## config.mk

```make
export PLATFORM = ihp-sg13g2
export DESIGN_NAME = regfile_wb_arbiter
export DESIGN_NICKNAME = d
export VERILOG_FILES = /design/src/rtl/regfile_pkg.sv /design/src/rtl/wb_prio_fsm.sv /design/src/rtl/regfile_wb_arbiter.sv
export SDC_FILE = /design/constraint.sdc
export NUM_CORES = 1
export LEC_CHECK = 0
export BUFFER_PORTS_ARGS = -buffer_cell sg13g2_buf_2
export CORE_UTILIZATION = 23
export DETAILED_ROUTE_END_ITERATION = 16
export SLEW_MARGIN = 20
export SYNTH_ARGS = -nofsm -noshare
export SYNTH_HDL_FRONTEND = slang
export SYNTH_HIERARCHICAL = 1
export SYNTH_SLANG_ARGS = --single-unit
```

## constraint.sdc

```tcl
create_clock -name clk -period 1.19 [get_ports clk]
set_clock_uncertainty 0.1 [all_clocks]
set_input_delay 0.119 -clock clk [delete_from_list [all_inputs] [get_ports clk]]
set_output_delay 0.119 -clock clk [all_outputs]
set_load 0.01 [all_outputs]
```

## src/rtl/regfile_pkg.sv

```systemverilog
// Shared register-file definitions: sizing defaults and the writeback-priority state encoding.
// Also used by the register file and the hazard unit.
package regfile_pkg;

    localparam int REG_SIZE     = 16;
    localparam int ADDR_W       = 4;
    localparam int REG_NUMBER   = 8;
    localparam int STARVE_LIMIT = 3;

    typedef enum logic {
        PRIO1 = 1'b0,
        PRIO0 = 1'b1
    } wb_prio_e;

endpackage : regfile_pkg

```

## src/rtl/wb_prio_fsm.sv

```systemverilog
// Writeback priority tracker: counts contested cycles lost by the execute stage
// and flips priority to it once the loss budget is spent.
module wb_prio_fsm
    import regfile_pkg::*;
#(
    parameter int STARVE_LIMIT_P = STARVE_LIMIT
) (
    input  logic clk,
    input  logic rst,
    input  logic req0_valid,
    input  logic req1_valid,
    input  logic same_addr,
    input  logic grant0,
    output logic prefer0
);

    localparam logic [3:0] LIMIT_C = 4'(STARVE_LIMIT_P);

    wb_prio_e   state_q, state_d;
    logic [3:0] starve_cnt_q, starve_cnt_d;
    logic [4:0] cnt_inc;
    logic       contested;

    // Next-state and loss-counter update.
    always_comb begin
        state_d      = state_q;
        starve_cnt_d = starve_cnt_q;
        contested    = req0_valid & req1_valid;
        cnt_inc      = {1'b0, starve_cnt_q} + 5'd1;

        if (grant0 || !req0_valid) begin
            starve_cnt_d = 4'd0;
        end else if (starve_cnt_q == LIMIT_C) begin
            starve_cnt_d = starve_cnt_q;
        end else begin
            starve_cnt_d = cnt_inc[3:0];
        end

        case (state_q)
            PRIO1: begin
                if (contested && !grant0 && (cnt_inc == {1'b0, LIMIT_C})) begin
                    state_d = PRIO0;
                end else begin
                    state_d = PRIO1;
                end
            end
            PRIO0: begin
                // A same-address loss leaves us here; only an actual grant releases priority.
                if (grant0) begin
                    state_d = PRIO1;
                end else begin
                    state_d = PRIO0;
                end
            end
            default: state_d = PRIO1;
        endcase
    end

    // State and counter registers.
    always_ff @(posedge clk) begin
        if (rst) begin
            state_q      <= PRIO1;
            starve_cnt_q <= 4'd0;
        end else begin
            state_q      <= state_d;
            starve_cnt_q <= starve_cnt_d;
        end
    end

    // Program order outranks fairness: on a shared destination the older write goes first.
    assign prefer0 = (state_q == PRIO0) & ~same_addr;

endmodule : wb_prio_fsm

```

## src/rtl/regfile_wb_arbiter.sv

```systemverilog
// Arbitrates the register file's single write port between the execute (req0) and
// memory (req1) writeback requesters, with a registered write port and a decode bypass.
module regfile_wb_arbiter
    import regfile_pkg::*;
#(
    parameter int REG_SIZE_P     = REG_SIZE,
    parameter int ADDR_W_P       = ADDR_W,
    parameter int REG_NUMBER_P   = REG_NUMBER,
    parameter int STARVE_LIMIT_P = STARVE_LIMIT
) (
    input  logic                  clk,
    input  logic                  rst,
    input  logic                  req0_valid,
    input  logic [ADDR_W_P-1:0]   req0_addr,
    input  logic [REG_SIZE_P-1:0] req0_data,
    output logic                  req0_ready,
    input  logic                  req1_valid,
    input  logic [ADDR_W_P-1:0]   req1_addr,
    input  logic [REG_SIZE_P-1:0] req1_data,
    output logic                  req1_ready,
    output logic                  Data_write1,
    output logic [ADDR_W_P-1:0]   write_addr1,
    output logic [REG_SIZE_P-1:0] write_data1,
    input  logic [ADDR_W_P-1:0]   byp_addr,
    output logic                  byp_hit,
    output logic [REG_SIZE_P-1:0] byp_data,
    output logic                  illegal_wr
);

    logic                  same_addr;
    logic                  prefer0;
    logic                  grant0;
    logic                  grant1;
    logic                  accept;
    logic                  win_legal;
    logic [ADDR_W_P-1:0]   win_addr;
    logic [REG_SIZE_P-1:0] win_data;

    logic                  data_write1_q, data_write1_d;
    logic [ADDR_W_P-1:0]   write_addr1_q, write_addr1_d;
    logic [REG_SIZE_P-1:0] write_data1_q, write_data1_d;
    logic                  illegal_wr_q,  illegal_wr_d;

    assign same_addr = (req0_addr == req1_addr);

    wb_prio_fsm #(
        .STARVE_LIMIT_P (STARVE_LIMIT_P)
    ) u_prio (
        .clk        (clk),
        .rst        (rst),
        .req0_valid (req0_valid),
        .req1_valid (req1_valid),
        .same_addr  (same_addr),
        .grant0     (grant0),
        .prefer0    (prefer0)
    );

    // Grant mux: a lone requester always wins, contention follows the priority tracker.
    always_comb begin
        grant0    = ~rst & req0_valid & (~req1_valid | prefer0);
        grant1    = ~rst & req1_valid & (~req0_valid | ~prefer0);
        accept    = grant0 | grant1;
        if (grant0) begin
            win_addr = req0_addr;
            win_data = req0_data;
        end else begin
            win_addr = req1_addr;
            win_data = req1_data;
        end
        win_legal = ({1'b0, win_addr} < (ADDR_W_P + 1)'(REG_NUMBER_P));
    end

    assign req0_ready = grant0;
    assign req1_ready = grant1;

    // Write-port load: illegal destinations consume the slot but never reach the register file.
    always_comb begin
        data_write1_d = accept & win_legal;
        illegal_wr_d  = accept & ~win_legal;
        write_addr1_d = write_addr1_q;
        write_data1_d = write_data1_q;
        if (accept && win_legal) begin
            write_addr1_d = win_addr;
            write_data1_d = win_data;
        end else begin
            write_addr1_d = write_addr1_q;
            write_data1_d = write_data1_q;
        end
    end

    // Write-port registers.
    always_ff @(posedge clk) begin
        if (rst) begin
            data_write1_q <= 1'b0;
            write_addr1_q <= '0;
            write_data1_q <= '0;
            illegal_wr_q  <= 1'b0;
        end else begin
            data_write1_q <= data_write1_d;
            write_addr1_q <= write_addr1_d;
            write_data1_q <= write_data1_d;
            illegal_wr_q  <= illegal_wr_d;
        end
    end

    assign Data_write1 = data_write1_q;
    assign write_addr1 = write_addr1_q;
    assign write_data1 = write_data1_q;
    assign illegal_wr  = illegal_wr_q;

    assign byp_hit  = data_write1_q & (write_addr1_q == byp_addr);
    assign byp_data = byp_hit ? write_data1_q : '0;

endmodule : regfile_wb_arbiter

```

## ihp-sg13g2_excerpts/config.mk

```make
# Excerpt of ihp-sg13g2/config.mk
# The design's config.mk overrides what is set with ?=.
export DONT_USE_CELLS += \
sg13g2_lgcp_1 \
sg13g2_sighold \
sg13g2_slgcp_1 \
sg13g2_dfrbp_2
export IO_PLACER_V ?= Metal2
export IO_PLACER_H ?= Metal3
export MIN_ROUTING_LAYER    ?= Metal2
export MAX_ROUTING_LAYER    ?= Metal5
```

## ihp-sg13g2_excerpts/tech.lef

```lef
# Excerpt of ihp-sg13g2/lef/sg13g2_tech.lef
LAYER Metal1
  TYPE ROUTING ;
  DIRECTION HORIZONTAL ;
  PITCH 0.42 ;
  WIDTH 0.16 ;
END Metal1
LAYER Metal2
  TYPE ROUTING ;
  DIRECTION VERTICAL ;
  PITCH 0.48 ;
  WIDTH 0.20 ;
END Metal2
LAYER Metal3
  TYPE ROUTING ;
  DIRECTION HORIZONTAL ;
  PITCH 0.42 ;
  WIDTH 0.20 ;
END Metal3
LAYER Metal4
  TYPE ROUTING ;
  DIRECTION VERTICAL ;
  PITCH 0.48 ;
  WIDTH 0.20 ;
END Metal4
LAYER Metal5
  TYPE ROUTING ;
  DIRECTION HORIZONTAL ;
  PITCH 0.42 ;
  WIDTH 0.20 ;
END Metal5
# Excerpt of ihp-sg13g2/lef/sg13g2_stdcell.lef
SITE CoreSite
  CLASS CORE ;
  SIZE 0.48 BY 3.78 ;
END CoreSite
```

## ihp-sg13g2_excerpts/setRC.tcl

```tcl
# Excerpt of ihp-sg13g2/setRC.tcl
# Resistance in kohm and capacitance in pF, per um of wire. Final timing uses extracted values instead.
set_layer_rc -layer Metal2 -resistance 2.53519E-03 -capacitance 1.69121E-04
set_layer_rc -layer Metal3 -resistance 1.54329E-03 -capacitance 1.82832E-04
set_layer_rc -layer Metal4 -resistance 6.31424E-04 -capacitance 1.66454E-04
set_layer_rc -layer Metal5 -resistance 6.84051E-04 -capacitance 8.57431E-05
set_wire_rc -signal -resistance 2.07259E-03 -capacitance 1.73072E-04
set_wire_rc -clock -resistance 2.48603E-03 -capacitance 1.44812E-04
```

## ihp-sg13g2_excerpts/cells.lib

```liberty
/* An excerpt, not the whole library; the values are those that the flow read. Cells: for some kinds
   of gate, the type with the most total area after synthesis. It also covers part of the worst
   setup path after synthesis. Some of that path's arcs have their delay table, with only the index
   points near the path's slews and loads. Where several tables fit an arc's edges, the slowest sets
   its delay; tables that set no delay on this path are left out. The other tables are samples, cut
   to their first index points. Everything else is left out. */
/* ihp-sg13g2/lib/sg13g2_stdcell_typ_1p20V_25C.lib */
library (sg13g2_stdcell_typ_1p20V_25C) {
  delay_model : table_lookup;
  capacitive_load_unit (1,pf);
  leakage_power_unit : "1pW";
  time_unit : "1ns";
  voltage_unit : "1V";
  input_threshold_pct_fall : 50;
  input_threshold_pct_rise : 50;
  nom_temperature : 25;
  nom_voltage : 1.2;
  output_threshold_pct_fall : 50;
  output_threshold_pct_rise : 50;
  slew_lower_threshold_pct_fall : 20;
  slew_lower_threshold_pct_rise : 20;
  slew_upper_threshold_pct_fall : 80;
  slew_upper_threshold_pct_rise : 80;
  operating_conditions (sg13g2_stdcell_typ_1p20V_25C) {
    process : 1;
    temperature : 25;
    voltage : 1.2;
  }
  lu_table_template (TIMING_DELAY_7x7ds1) {
    variable_1 : input_net_transition;
    variable_2 : total_output_net_capacitance;
  }
  power_lut_template (passive_POWER_7x1ds1) {
    variable_1 : input_transition_time;
  }
  cell (sg13g2_and2_1) {
    area : 9.072;
    cell_leakage_power : 137.61;
    pin (X) {
      direction : "output";
      function : "(A*B)";
    }
    pin (A) {
      direction : "input";
      capacitance : 0.00254256;
      rise_capacitance : 0.00254437;
      fall_capacitance : 0.00254074;
    }
    pin (B) {
      direction : "input";
      capacitance : 0.00253612;
      rise_capacitance : 0.0025895;
      fall_capacitance : 0.00248274;
    }
  }
  cell (sg13g2_buf_4) {
    area : 14.5152;
    pin (X) {
      direction : "output";
      function : "A";
      timing () {
        related_pin : "A";
        timing_sense : positive_unate;
        timing_type : combinational;
        cell_rise (TIMING_DELAY_7x7ds1) {
          index_1 ("0.0186, 0.0966, 0.174");
          index_2 ("0.001, 0.0936, 0.156");
          values ( \
            "0.0708627, 0.146472, 0.190494", \
            "0.112562, 0.189354, 0.233147", \
            "0.142069, 0.221334, 0.264958" \
          );
        }
      }
    }
    pin (A) {
      direction : "input";
      capacitance : 0.00370215;
      rise_capacitance : 0.0038592;
      fall_capacitance : 0.00354511;
    }
  }
  cell (sg13g2_dfrbpq_1) {
    area : 48.9888;
    cell_leakage_power : 510.516;
    pin (Q) {
      direction : "output";
      function : "IQ";
    }
    pin (CLK) {
      direction : "input";
      capacitance : 0.00276968;
      rise_capacitance : 0.00296935;
      fall_capacitance : 0.00253673;
      internal_power () {
        rise_power (passive_POWER_7x1ds1) {
          index_1 ("0.0186, 0.0966, 0.174");
          values ( \
            "0.0110468, 0.0106605, 0.0106869" \
          );
        }
      }
    }
    pin (D) {
      direction : "input";
      capacitance : 0.00141962;
      rise_capacitance : 0.00140953;
      fall_capacitance : 0.00142972;
    }
    pin (RESET_B) {
      direction : "input";
      capacitance : 0.00508666;
      rise_capacitance : 0.00509659;
      fall_capacitance : 0.00507838;
    }
    ff (IQ,IQN) {
      clear : "RESET_B'";
      clocked_on : "CLK";
      next_state : "D";
    }
  }
  cell (sg13g2_mux2_1) {
    area : 18.144;
    cell_leakage_power : 246.339;
    pin (X) {
      direction : "output";
      function : "(!S*A0)+(S*A1)";
    }
    pin (A0) {
      direction : "input";
      capacitance : 0.00278055;
      rise_capacitance : 0.00282301;
      fall_capacitance : 0.00273808;
    }
    pin (A1) {
      direction : "input";
      capacitance : 0.00288461;
      rise_capacitance : 0.0029269;
      fall_capacitance : 0.00284232;
    }
    pin (S) {
      direction : "input";
      capacitance : 0.00505031;
      rise_capacitance : 0.00509659;
      fall_capacitance : 0.00500403;
    }
  }
  cell (sg13g2_nand2_2) {
    area : 10.8864;
    pin (Y) {
      direction : "output";
      function : "!(A*B)";
      timing () {
        related_pin : "B";
        timing_sense : negative_unate;
        timing_type : combinational;
        cell_fall (TIMING_DELAY_7x7ds1) {
          index_1 ("0.0186, 0.0966, 0.174");
          index_2 ("0.001, 0.0468");
          values ( \
            "0.0335398, 0.133185", \
            "0.0573555, 0.170153", \
            "0.0707263, 0.201703" \
          );
        }
      }
    }
    pin (A) {
      direction : "input";
      capacitance : 0.00559162;
      rise_capacitance : 0.00568422;
      fall_capacitance : 0.00549903;
    }
    pin (B) {
      direction : "input";
      capacitance : 0.00571313;
      rise_capacitance : 0.00595231;
      fall_capacitance : 0.00547395;
    }
  }
  cell (sg13g2_nor2_2) {
    area : 10.8864;
    pin (Y) {
      direction : "output";
      function : "!(A+B)";
      timing () {
        related_pin : "A";
        timing_sense : negative_unate;
        timing_type : combinational;
        cell_rise (TIMING_DELAY_7x7ds1) {
          index_1 ("0.0186, 0.0966");
          index_2 ("0.001, 0.0234");
          values ( \
            "0.0393946, 0.106203", \
            "0.0627281, 0.136898" \
          );
        }
      }
    }
    pin (A) {
      direction : "input";
      capacitance : 0.00580332;
      rise_capacitance : 0.0057576;
      fall_capacitance : 0.00584904;
    }
    pin (B) {
      direction : "input";
      capacitance : 0.00560432;
      rise_capacitance : 0.00575112;
      fall_capacitance : 0.00545751;
    }
  }
  cell (sg13g2_xor2_1) {
    area : 14.5152;
    pin (X) {
      direction : "output";
      function : "(A^B)";
      timing () {
        related_pin : "A";
        timing_sense : positive_unate;
        timing_type : combinational;
        when : "!B";
        cell_fall (TIMING_DELAY_7x7ds1) {
          index_1 ("0.0186, 0.0966, 0.174");
          index_2 ("0.001, 0.0234, 0.039");
          values ( \
            "0.0876569, 0.14919, 0.184604", \
            "0.116582, 0.179129, 0.214719", \
            "0.136023, 0.200303, 0.236138" \
          );
        }
      }
    }
    pin (A) {
      direction : "input";
      capacitance : 0.00574527;
      rise_capacitance : 0.00581365;
      fall_capacitance : 0.00567688;
    }
    pin (B) {
      direction : "input";
      capacitance : 0.00513561;
      rise_capacitance : 0.00521677;
      fall_capacitance : 0.00505445;
    }
  }
}
```

Use of the excerpt's cells after synthesis

Cells by type:

| cell                          | number | total area (um^2) |
|---|---|---|
| dfrbpq_1                      | 27     | 1322.7 |
| mux2_1                        | 19     | 344.7 |
| and2_1                        | 35     | 317.5 |
| xor2_1                        | 8      | 116.1 |
| buf_4                         | 2      | 29.0 |
| nor2_2                        | 2      | 21.8 |
| nand2_2                       | 1      | 10.9 |
| types not in the excerpt (21) | 63     | 665.8 |
| total                         | 157    | 2828.6 |

Cell delays on the worst setup path before layout

OpenSTA, ideal clock, no wires.

Kind: input to register
Input arrival: 0.1190 ns

Arc by arc:

| cell     | arc      | edges        | slew at the input (ns) | fanout | load capacitance (pF) | cell delay (ns) | arrival at the output (ns) |
|---|---|---|---|---|---|---|---|
| xor2_1   | A to X   | fall to fall | 0.0000                 | 1      | 0.0030                | 0.0863          | 0.2053 |
| nor4_1   | A to Y   | fall to rise | 0.0369                 | 1      | 0.0030                | 0.1456          | 0.3509 |
| nor2b_1  | A to Y   | rise to fall | 0.1145                 | 2      | 0.0050                | 0.0604          | 0.4113 |
| nand2b_2 | A_N to Y | fall to fall | 0.0409                 | 4      | 0.0118                | 0.1198          | 0.5310 |
| nand3b_1 | B to Y   | fall to rise | 0.0508                 | 2      | 0.0077                | 0.0618          | 0.5928 |
| buf_4    | A to X   | rise to rise | 0.0546                 | 10     | 0.0488                | 0.1294          | 0.7223 |
| inv_1    | A to Y   | rise to fall | 0.0654                 | 2      | 0.0158                | 0.0767          | 0.7990 |
| nor2_2   | A to Y   | fall to rise | 0.0617                 | 2      | 0.0090                | 0.0778          | 0.8767 |
| nand2_2  | B to Y   | rise to fall | 0.0586                 | 5      | 0.0153                | 0.0789          | 0.9556 |
| nor3_1   | A to Y   | fall to rise | 0.0600                 | 1      | 0.0014                | 0.0940          | 1.0496 |

Arrival: 1.0496 ns
Data required time: 0.9612 ns
Slack: -0.0884 ns

==> impl_metrics.json <==
{
  "drtIter0Drc": 36,
  "path_delay_family": "simple AND/OR/NAND/NOR gates",
  "wl_per_cell_um": 24.69,
  "whs_ps": 50.37,
  "synth_cell_type_count": 28,
  "leakagePower_nw": 476.3,
  "grt_usage": 0.04743,
  "crit_arrival_ps": 1060,
  "antenna_found_initial": 0,
  "grt_first_pass_wirelength_um": 10920,
  "fmaxAchievable_mhz": 781.2,
  "synth.yosys.warnings": 4,
  "gp_congestion": 0.5209,
  "postLayoutCoreUtil": 0.3840,
  "syn_area_per_cell_um2": 18.02,
  "grt_pass1_vias": 1592,
  "drv_fanout": 0,
  "metal2_length_um": 4440,
  "cts_tree": "done",
  "wl_metal3_um": 3112,
  "status": "complete, but fails checks",
  "placed_area_um2": 3993,
  "die_width_um": 145.9,
  "tap_cells": 0,
  "rsz0062_at_grt": "true",
  "vias": 1455,
  "crit_path_start_kind": "flip-flop",
  "firstDrtPassIters": 4,
  "setup_viol": 36,
  "violations": "negative setup slack",
  "cts.sinks": 27,
  "rows": 28,
  "placeableCoreArea_um2": 11680,
  "required_ps": 970,
  "synth_area_um2": 2829,
  "critPathSlowestCell": "dfrbpq_1",
  "syn_to_final_growth_pct": 58.63,
  "design.die.area_um2": 21290,
  "clock_latency_ps": 190,
  "cts-hold-fix-buffers": 0,
  "synth.yosys.seq_area_share": 0.4676,
  "fill_cells": 767,
  "die_y_um": 145.9,
  "synth_seq_cells": 27,
  "grt_overflow": 0,
  "initial_core_util": 0.2421,
  "irDropWorstVdd_mv": 4.634,
  "numCtsBuffers": 5,
  "p_per_area_nw_per_um2": 440.4,
  "seq_area_um2": 1326,
  "ant_nets": 0,
  "diodes": 0,
  "dr_wl_metal4_um": 76,
  "drive_above_1_share": 0.4110,
  "fin_crit_sh": 1.076,
  "grt_start_max_net_pins": 9,
  "pre_cts_slack_ps": -320.5,
  "relSlewSlack": 0.9342,
  "cts_max_path_buffers": 2,
  "cts_max_level": 2,
  "min_path_type": "in2reg",
  "port_buffers": 88,
  "ioPinCount": 89,
  "crit_chain": "xnor2_1 > nand2_1 > nor4_2 > buf_4 > and2_1 > buf_2",
  "clockRootBuffer": "buf_4",
  "avgViaCountPerCell": 4.709,
  "hold_viol": 0,
  "timing_worst_slew_pin_value_ps": 164.9,
  "finalNetCount": 358,
  "multi_input_area_um2": 1410,
  "synth_cells": 157,
  "critical_path.max_stage_delay_ps": 200,
  "drc": 0,
  "crit_type": "reg2out",
  "hpwlAfterDp_um": 6307,
  "fin_total_pwr_mw": 1.976,
  "endpoint_kind": "primary output",
  "maxCapViolations": 0,
  "crit_fanout": 8,
  "setup_ws_ps": -90.06,
  "post-route-cell-area_um2": 4487,
  "period_needed_ps": 1280,
  "crit_buf_inv": 2,
  "drv_slew": 0,
  "clkTransAtPathRegs_ps": 50,
  "drt-total-wl_um": 7629
}
## stage by stage
stage               instances  TNS, ps
floorplan                 182    -1055
global placement          294    -5643
detailed placement        294    -6747
CTS                       307    -1804
global route              309    -5245
finish                    309    -1962
## sequential cells by signal (all words and copies together), names as in the netlist
| signal | flops |
|---|---|
| write_addr1 | 4 |
| write_data1 | 16 |
| u_prio/state_q | 1 |
| u_prio/starve_cnt_q | 4 |
| Data_write1 | 1 |
| illegal_wr | 1 |
## worst reg2reg max path: cells and delay by family, from the launching register on
kind | cells | stage delay [ps]
simple gates | 3 | 310
flops | 1 | 200
compound gates | 1 | 120
mux | 1 | 120
buf+inv | 3 | 280
## final cells by class
| cell class | instances | share of cell area |
|---|---|---|
| timing repair buffer | 128 | 0.3231 |
| clock buffer | 5 | 0.01617 |
| multi-input combinational | 117 | 0.3142 |
| clock inverter | 1 | 0.001213 |
| tie | 27 | 0.04367 |
| inverter | 4 | 0.006066 |
| sequential | 27 | 0.2956 |
## Yosys cell counts (all sizes together)
library cell | count | share of area
xor2 | 8 | 0.041
nor2b | 3 | 0.0096
a22oi | 1 | 0.0038
nand2 | 7 | 0.019
inv | 4 | 0.0077
and2 | 35 | 0.11
nor2 | 8 | 0.023
a21oi | 3 | 0.0096
xnor2 | 1 | 0.0051
o21ai | 1 | 0.0032
nand3b | 1 | 0.0045
dfrbpq | 27 | 0.47
a221oi | 1 | 0.0051
nand2b | 1 | 0.0051
nor3 | 2 | 0.0064
nand4 | 2 | 0.0077
nor4 | 2 | 0.012
buf | 7 | 0.035
a21o | 19 | 0.085
nand3 | 3 | 0.0096
tiehi | 2 | 0.0051
mux2 | 19 | 0.12
## final timing paths
check                    startpoint                     end  slack [ps]  depth (start not counted)
max                  write_addr1[2]             byp_data[1]         -90                          6
min                      req0_valid              illegal_wr          50                          3
max reg2reg          u_prio/state_q          write_data1[2]         -50                          8
min reg2reg  u_prio/starve_cnt_q[2]  u_prio/starve_cnt_q[2]         240                          2
## layout by cell type (no fill, tap or decap), types with 8 or more instances in the layout
cell type,instances
buf_2,89
and2_1,35
tiehi,27
dfrbpq_1,25
buf_1,22
mux2_1,19
a21o_1,19
buf_8,9
xor2_1,8
buf_4,8
## cells by family after synthesis
| logic type | count (synthesis) | share of synthesized area |
|---|---|---|
| simple gates | 64 | 0.2091 |
| flops | 27 | 0.4676 |
| compound gates | 25 | 0.1071 |
| mux | 19 | 0.1219 |
| buf+inv | 11 | 0.04298 |
| xor+xnor | 9 | 0.04618 |
| other cells | 2 | 0.005132 |
## power by group
part | switching, mW | internal (mW) | total, mW
Sequential | 0.0209 | 1.28 | 1.30
Clock | 0.195 | 0.158 | 0.354
Combinational | 0.125 | 0.194 | 0.318
## timing repair
action	4_1_cts	5_1_grt
setup buffers	7	4
resized for setup	19	22
setup endpoints to repair	43	42
pin swaps	10	15
endpoints found under the hold margin	0	0
## layer usage
layer   track usage  share of wire
Metal2       0.1236           0.58
Metal3      0.07239           0.41
Metal4            0          0.010
Metal5            0              0
Power figures use the tool's default switching activity.
